`src/rtl/thor2022_icache_fill.sv`:
```
// Instruction-cache line-fill controller: confirms a miss, fetches the 64-byte line as
// four 128-bit beats, writes the tag and maintains the per-way line-valid bits.
module thor2022_icache_fill #(
  parameter int LINES = 128,
  parameter int WAYS  = 4,
  parameter int AWID  = 32
) (
  input  logic             clk,
  input  logic             rst,
  input  logic [AWID-1:0]  ip,
  input  logic             ihit,
  input  logic             invall,
  input  logic             invline,
  input  logic [AWID-1:0]  invadr,
  output logic [LINES-1:0] valid [0:WAYS-1],
  output logic             busy,
  output logic             mem_req,
  output logic [AWID-1:0]  mem_adr,
  input  logic             mem_ack,
  input  logic [127:0]     mem_dat,
  output logic             wr,
  output logic [1:0]       wr_way,
  output logic [AWID-1:0]  wr_adr,
  output logic [127:0]     wr_dat,
  output logic             tag_wr,
  output logic [1:0]       tag_way,
  output logic [AWID-7:0]  tag_val,
  output logic             fill_done
);
  localparam int IDXW = $clog2(LINES);

  typedef enum logic [1:0] {IDLE, FETCH, UPDATE, SETTLE} state_t;

  state_t          state_reg, state_next;
  logic [1:0]      beat_reg, beat_next;
  logic [1:0]      cnt_reg, cnt_next;
  logic [AWID-7:0] line_reg, line_next;
  logic [AWID-1:0] mem_adr_reg, mem_adr_next;
  logic            mem_req_reg, mem_req_next;
  logic [1:0]      wr_way_reg, wr_way_next;
  logic            abort_reg, abort_next;
  logic [7:0]      lfsr_reg, lfsr_next;
  logic [AWID-7:0] prev_line_reg, prev_line_next;
  logic            miss_first_reg, miss_first_next;
  logic            set_valid;
  logic [1:0]      sel_way;
  logic [WAYS-1:0] idx_valid;

  logic [AWID-7:0] ip_line;
  logic [IDXW-1:0] ip_idx, inv_idx, fill_idx;
  logic            inv_hit;
  logic            unused_bits;

  assign ip_line  = ip[AWID-1:6];
  assign ip_idx   = ip[6+IDXW-1:6];
  assign inv_idx  = invadr[6+IDXW-1:6];
  assign fill_idx = line_reg[IDXW-1:0];
  assign inv_hit  = invall || (invline && inv_idx == fill_idx);
  assign unused_bits = ^{ip[5:0], invadr[5:0], invadr[AWID-1:6+IDXW]};

  // Invalidation is applied after the fill set so it wins on the same bit
  genvar gi;
  generate
    for (gi = 0; gi < WAYS; gi++) begin : g_way
      logic [LINES-1:0] bits_reg;
      always_ff @(posedge clk or posedge rst) begin
        if (rst) begin
          bits_reg <= '0;
        end else if (invall) begin
          bits_reg <= '0;
        end else begin
          if (set_valid && wr_way_reg == 2'(gi))
            bits_reg[fill_idx] <= 1'b1;
          if (invline)
            bits_reg[inv_idx] <= 1'b0;
        end
      end
      assign valid[gi]     = bits_reg;
      assign idx_valid[gi] = bits_reg[ip_idx];
    end
  endgenerate

  // Lowest free way wins; a fully occupied set falls back to the LFSR
  always_comb begin
    sel_way = lfsr_reg[1:0];
    for (int w = WAYS-1; w >= 0; w--)
      if (!idx_valid[w]) sel_way = 2'(w);
  end

  always_ff @(posedge clk or posedge rst) begin
    if (rst) begin
      state_reg      <= IDLE;
      beat_reg       <= 2'd0;
      cnt_reg        <= 2'd0;
      line_reg       <= '0;
      mem_adr_reg    <= '0;
      mem_req_reg    <= 1'b0;
      wr_way_reg     <= 2'd0;
      abort_reg      <= 1'b0;
      lfsr_reg       <= 8'h01;
      prev_line_reg  <= '0;
      miss_first_reg <= 1'b0;
    end else begin
      state_reg      <= state_next;
      beat_reg       <= beat_next;
      cnt_reg        <= cnt_next;
      line_reg       <= line_next;
      mem_adr_reg    <= mem_adr_next;
      mem_req_reg    <= mem_req_next;
      wr_way_reg     <= wr_way_next;
      abort_reg      <= abort_next;
      lfsr_reg       <= lfsr_next;
      prev_line_reg  <= prev_line_next;
      miss_first_reg <= miss_first_next;
    end
  end

  always_comb begin
    state_next      = state_reg;
    beat_next       = beat_reg;
    cnt_next        = cnt_reg;
    line_next       = line_reg;
    mem_adr_next    = mem_adr_reg;
    mem_req_next    = mem_req_reg;
    wr_way_next     = wr_way_reg;
    abort_next      = abort_reg;
    prev_line_next  = ip_line;
    miss_first_next = 1'b0;
    lfsr_next       = {lfsr_reg[6:0], lfsr_reg[7] ^ lfsr_reg[5] ^ lfsr_reg[4] ^ lfsr_reg[3]};
    set_valid       = 1'b0;
    wr              = 1'b0;
    tag_wr          = 1'b0;
    fill_done       = 1'b0;
    case (state_reg)
      IDLE: begin
        // First miss sample arms the detector; a second one on the same line confirms it
        miss_first_next = ~ihit;
        if (!ihit && miss_first_reg && ip_line == prev_line_reg) begin
          line_next       = ip_line;
          wr_way_next     = sel_way;
          mem_adr_next    = {ip_line, 6'b0};
          mem_req_next    = 1'b1;
          beat_next       = 2'd0;
          abort_next      = 1'b0;
          miss_first_next = 1'b0;
          state_next      = FETCH;
        end
      end
      FETCH: begin
        wr = mem_ack;
        if (inv_hit) abort_next = 1'b1;
        if (mem_ack) begin
          if (beat_reg == 2'd3) begin
            mem_req_next = 1'b0;
            state_next   = UPDATE;
          end else begin
            beat_next    = beat_reg + 2'd1;
            mem_adr_next = mem_adr_reg + AWID'(16);
          end
        end
      end
      UPDATE: begin
        tag_wr    = 1'b1;
        fill_done = 1'b1;
        set_valid = ~abort_reg;
        if (inv_hit) abort_next = 1'b1;
        cnt_next   = 2'd2;
        state_next = SETTLE;
      end
      SETTLE: begin
        if (cnt_reg == 2'd0) state_next = IDLE;
        else                 cnt_next   = cnt_reg - 2'd1;
      end
      default: state_next = IDLE;
    endcase
  end

  assign busy    = (state_reg != IDLE);
  assign mem_req = mem_req_reg;
  assign mem_adr = mem_adr_reg;
  assign wr_way  = wr_way_reg;
  assign wr_adr  = mem_adr_reg;
  assign wr_dat  = mem_dat;
  assign tag_way = wr_way_reg;
  assign tag_val = line_reg;

endmodule

```
`config.mk`:
```
export PLATFORM = ihp-sg13g2
export DESIGN_NAME = thor2022_icache_fill
export DESIGN_NICKNAME = d
export VERILOG_FILES = /design/src/rtl/thor2022_icache_fill.sv
export SDC_FILE = /design/constraint.sdc
export NUM_CORES = 2
export LEC_CHECK = 0
export ABC_CLOCK_PERIOD_IN_PS = 28900
export BUFFER_PORTS_ARGS = -buffer_cell sg13g2_buf_2
export CAP_MARGIN = 10
export CORE_ASPECT_RATIO = 1.4
export CORE_MARGIN = 30
export CORE_UTILIZATION = 25
export CTS_BUF_LIST = sg13g2_buf_4 sg13g2_buf_8 sg13g2_buf_16
export DETAILED_ROUTE_END_ITERATION = 10
export PLACE_DENSITY_LB_ADDON = 0.2
export SETUP_SLACK_MARGIN = 0.02
export SLEW_MARGIN = 20
export SYNTH_ARGS = -nofsm -noshare
export SYNTH_HDL_FRONTEND = slang
export SYNTH_SLANG_ARGS = --single-unit
```
`constraint.sdc`:
```
create_clock -name clk -period 28.9 [get_ports clk]
set_input_delay 1.445 -clock clk [delete_from_list [all_inputs] [get_ports clk]]
set_output_delay 1.445 -clock clk [all_outputs]
set_load 0.03 [all_outputs]
```
# Yosys cells after proc, flatten, opt, wreduce, memory -nomap -nowiden
# Index checks and enable logic that the tools add are counted.
# word_totals
register_bits	615
output_inout_bits	739
wordCells	137
# op_classes
addsub	3
magnitude_cmp	5
n_eq_ne	16
mux	59
bitwise_logic	14
n_reduce_logical	25
# ops
cell	n
128-bit two-way mux	16
128-bit bitwise AND	4
128-bit bitwise OR	4
128-bit NOT	1
32-bit two-way mux	3
32-bit case mux with 2 select lines	1
32-bit by 5-bit adder with 32-bit output (second input constant)	1
1-bit binary-select mux with 7-bit select	4
26-bit == test	1
7-bit by 8-bit less-than comparator with 1-bit output (second input constant)	3
2-bit two-way mux	12
1-bit two-way mux	16
1-bit demux with 7-bit select	2
7-bit by 1-bit >= comparator with 1-bit output (second input constant)	2
2-bit != test (second input constant)	6
4-bit AND reduction	3
2-bit == test (second input constant)	5
1-bit logical AND	9
2-bit case mux with 2 select lines	2
2-bit case mux with 4 select lines	1
2-bit nonzero test	4
7-bit == test	1
2-bit zero test	3
2-bit by 1-bit == test with 1-bit output (second input constant)	2
other kinds (11)	16

# Logic depth before layout (Yosys ltp)
# depth
depth_word	10
mapped_depth	14

# Worst setup path before layout
# No wires, ideal clock.
# synth_timing
path_type	input to output
from	in mem_ack
to	out wr
arrival_ns	1.720
required_ns	27.455
path_slack_ns	25.735
path_stages	2
n_path_buf	0
cell_sequence	nand2_1 -> inv_1
# synth_via
elab_chain_cells	1
# synth_lines
element	line_no	rtl
from (decl)	19	input logic mem_ack,
1-bit two-way mux	134	case (state_reg)
to (decl)	21	output logic wr,
# No other way between the ends.

# Worst setup path after layout
# layout_timing
from	in ip[8]
to	reg wr_way_reg[0], in the netlist tag_way[0]
# layout_via
elab_chain_cells	6
elab_cells_between_ends	15
# layout_lines
element	line_no	rtl
from (decl)	10	input logic [AWID-1:0] ip,
1-bit binary-select mux with 7-bit select	79	assign idx_valid[gi] = bits_reg[ip_idx];
1-bit two-way mux (implied by the code)	79	
2-bit two-way mux (4 in a row)	87	if (!idx_valid[w]) sel_way = 2'(w);
to (signal assigned)	110	wr_way_reg <= wr_way_next;
to (decl)	40	logic [1:0] wr_way_reg, wr_way_next;
# Several ways; a longest one is shown, not always the timed one. The select of a mux whose other input is x is not followed.
# A chain may end at the register's enable or synchronous reset.

==> impl_metrics.py <==
metrics = {
    "global_route": {
        "grt_pass1_wl_mm": 295,
        "overflow": 0,
        "grtUsageTotal_pct": 10.0,
        "grt_max_degree": 17,
        "antenna_found_initial": 0,
        "grt_pass1_vias": 26800,
    },
    "die": {
        "io_pins": 937,
        "dieWidth_um": 460,
        "start_util_pct": 25.1,
        "fp.coreArea_um2": 224000,
        "dieArea_um2": 286000,
        "fp.dieH_um": 621,
        "row_count": 148,
        "taps": 0,
    },
    "cts": {
        "htree_levels": 4,
        "cts_resized": 0,
        "cts_root_buffer": "buf_16",
        "path_clk_slew_ns": 0.03,
        "clock_sinks": 611,
        "clk_path_buf_depth": 3,
        "cts_tree": "built",
        "postCtsHoldBufs": 0,
        "post-cts-setup-buffers": 0,
        "insertion_delay_ns": 0.38,
        "cts_buffers": 94,
    },
    "timing": {
        "min_period_ns": 4.42,
        "final_hold_viol_count": 0,
        "drv_fanout": 1,
        "finalClockSkew_ns": 0.0391,
        "setup_viol": 0,
        "max_freq_mhz": 226,
        "finalMaxSlewViolations": 0,
        "fin_setup_tns_ns": 0,
        "finalCritPeriodShare_pct": 15.3,
        "tightest_slew_ns": 1.02,
        "grt_setup_unrepaired": "no",
        "slew_headroom_pct": 59.3,
    },
    "synthesis": {
        "synthTopCellsByArea": "dfrbpq_1 (53%), nor2_1 (8.9%), a21oi_1 (8.9%), mux4_1 (8.2%), buf_1 (5.5%)",
        "synth_most_common_cell": "nor2_1",
        "synth_common_cells": "nor2_1 (691), dfrbpq_1 (611), a21oi_1 (552)",
        "syn_avg_cell_area_um2": 17.7,
        "ys_seq_area_share_pct": 53.4,
        "synth_top_area_share_pct": 53.4,
        "yosys.area_share.xor_xnor_pct": 0.931,
        "synthFlopType": "dfrbpq_1",
        "synth_area_um2": 56100,
        "synth.mux.area_fraction_pct": 9.54,
        "synth_compound_area_share_pct": 14.2,
        "netlist_instances": 3169,
        "yosysTopAreaCell": "dfrbpq_1",
        "ys_ff_latch": 611,
        "synth-simple-area-share_pct": 13.5,
        "synth_cell_types": 36,
        "ys_warn_count": 1,
        "synth_comb_area_leader": "compound AO/OA/AOI/OAI gates",
    },
    "placed_design": {
        "place_area_um2": 59800,
        "dp_hpwl_mm": 185,
        "gp_congestion": 0.587,
        "port-buffer-count": 641,
    },
    "job": {
        "cap_violations": 0,
    },
    "worst_hold_path": {
        "hp-class": "flop to flop",
        "min_from": "lfsr_reg[4]",
        "holdPathEnd": "lfsr_reg[5]",
        "min_path_cells": 0,
    },
    "setup_path": {
        "worstPathArrival_ns": 4.68,
        "crit_path_cell_trace": "buf_2 > buf_1 > buf_1 > buf_1 > buf_1 > buf_1 > buf_1 > mux4_1 > nand4_1 > o21ai_1 > nor3_1 > nor3_1 > o21ai_1 > o21ai_1 > a21o_1",
        "rrSetupSlack_ns": 26.24,
        "rr_worst_depth": 11,
        "cpMostUsedCell": "buf_1",
        "crit_required_ns": 29.15,
        "r2r-end": "mem_adr[13]",
        "cp_num_buf_inv": 7,
        "endpoint_kind": "flop",
        "rr_startpoint": "prev_line_reg[13]",
        "worstSetupPathType": "input port to flop",
        "slowest_stage": "buf_1",
        "cp_top_family": "buffers and inverters",
        "critPathMaxFanout": 8,
        "critPathLaunchType": "input port",
        "slowest_delay_ns": 0.39,
    },
    "layout": {
        "nNetsFinal": 3894,
        "largest_reg_flops": 512,
        "fillers": 15000,
        "syn_to_final_growth_pct": 14.6,
        "regArea_um2": 29900,
        "drive_gt1_share_pct": 20.3,
        "fin_area_um2": 64300,
        "multi_input_area_um2": 21500,
    },
    "detailed_routing": {
        "wl_metal2_mm": 110,
        "vias_per_cell": 7.05,
        "maxUsedRoutingLayer": "Metal5",
        "ant_nets": 0,
        "avgRoutedWirePerCell_um": 61.5,
        "drt-pass1-iter-count": 4,
        "vias": 26100,
        "drtIter0Drc": 1671,
        "drc": 0,
        "drt_wl_total_mm": 227,
        "route.metal3.wl_mm": 108,
        "wl_metal4_mm": 9.80,
    },
    "power": {
        "worst_ir_drop_vdd_v": 0.00154,
        "powerDensity_nw_per_um2": 31.2,
        "power.leakage_uw": 10.3,
        "p_total_uw": 2000,
    },
    "status": {
        "violations": "fanout limit",
        "status": "finished with violations",
    },
}
[layout by cell type, fill, tap and decap left out, types with 2 or more instances in the layout]
cell type	Yosys	final
a21o_1	143	143
a21oi_1	552	552
a221oi_1	9	9
a22oi_1	36	36
and2_1	14	14
and3_1	7	7
and4_1	6	6
buf_1	425	327
buf_16	3	98
buf_2	84	641
dfrbpq_1	611	611
inv_1	32	32
inv_2	2	2
mux2_1	43	43
mux4_1	120	120
nand2_1	75	75
nand2b_1	45	45
nand3_1	46	46
nand3b_1	4	4
nand4_1	16	16
nor2_1	691	691
nor2b_1	18	18
nor3_1	24	24
nor3_2	3	3
nor4_1	10	10
nor4_2	3	3
o21ai_1	70	70
or2_1	5	5
tielo	1	8
xnor2_1	11	11
xor2_1	25	25
[power breakdown]
| group | internal, µW | switching (µW) |
|---|---|---|
| clock | 493 | 278 |
| combinational | 30.6 | 49.8 |
| sequential | 1140 | 0.399 |
[layout make-up]
class / count / share of cell area (%)
sequential: 611 / 46.6
multi-input combinational: 1979 / 33.4
timing repair buffer: 968 / 12.7
clock buffer: 98 / 6.92
inverter: 34 / 0.294
tie: 8 / 0.0903
antenna: 1 / 0.00847
[worst max-delay path by stage]
stage,startpoint,end,cells past startpoint
after floorplan,rst,abort_reg,1
after global placement,ip[8],tag_way[0],15
after detailed placement,ip[8],tag_way[0],15
after CTS,ip[8],tag_way[0],15
after global routing,ip[8],tag_way[0],15
final,ip[8],tag_way[0],15
[worst register-to-register path, stage delays in order (launching register included)]
cell      delay [ns]
dfrbpq_1        0.17
xor2_1          0.12
nor4_2          0.24
nand4_1         0.20
nor4_2          0.29
nand2_2         0.28
a22oi_1         0.37
buf_1           0.27
buf_1           0.21
buf_1           0.19
o21ai_1         0.07
a22oi_1         0.10
[per-stage QoR]
| step | hold WS, ns | util (%) | worst slack (ns) | instances |
|---|---|---|---|---|
| 2_1_floorplan | 0.184 | - | 17.00 | 3176 |
| 3_3_place_gp | 0.189 | 26.7 | 24.05 | 3600 |
| 3_5_place_dp | 0.186 | 26.7 | 24.05 | 3600 |
| 4_1_cts | 0.161 | 28.7 | 24.55 | 3698 |
| 5_1_grt | 0.0585 | 28.7 | 24.40 | 3698 |
| 6_report | 0.182 | 28.7 | 24.48 | 3699 |
[logic make-up after synthesis]
group	Yosys count
multiplexers	163
flip-flops	611
AO/OA/AOI/OAI	810
other	1
AND/OR/NAND/NOR	970
buffers and inverters	578
XOR/XNOR	36
[per-layer routing]
layer	vias to the layer above	track usage [%]
Metal2	13100	22.7
Metal5	-	0
Metal3	695	16.9
Metal1	12300	-
Metal4	10	1.15
(Power assumes the default switching activity.)
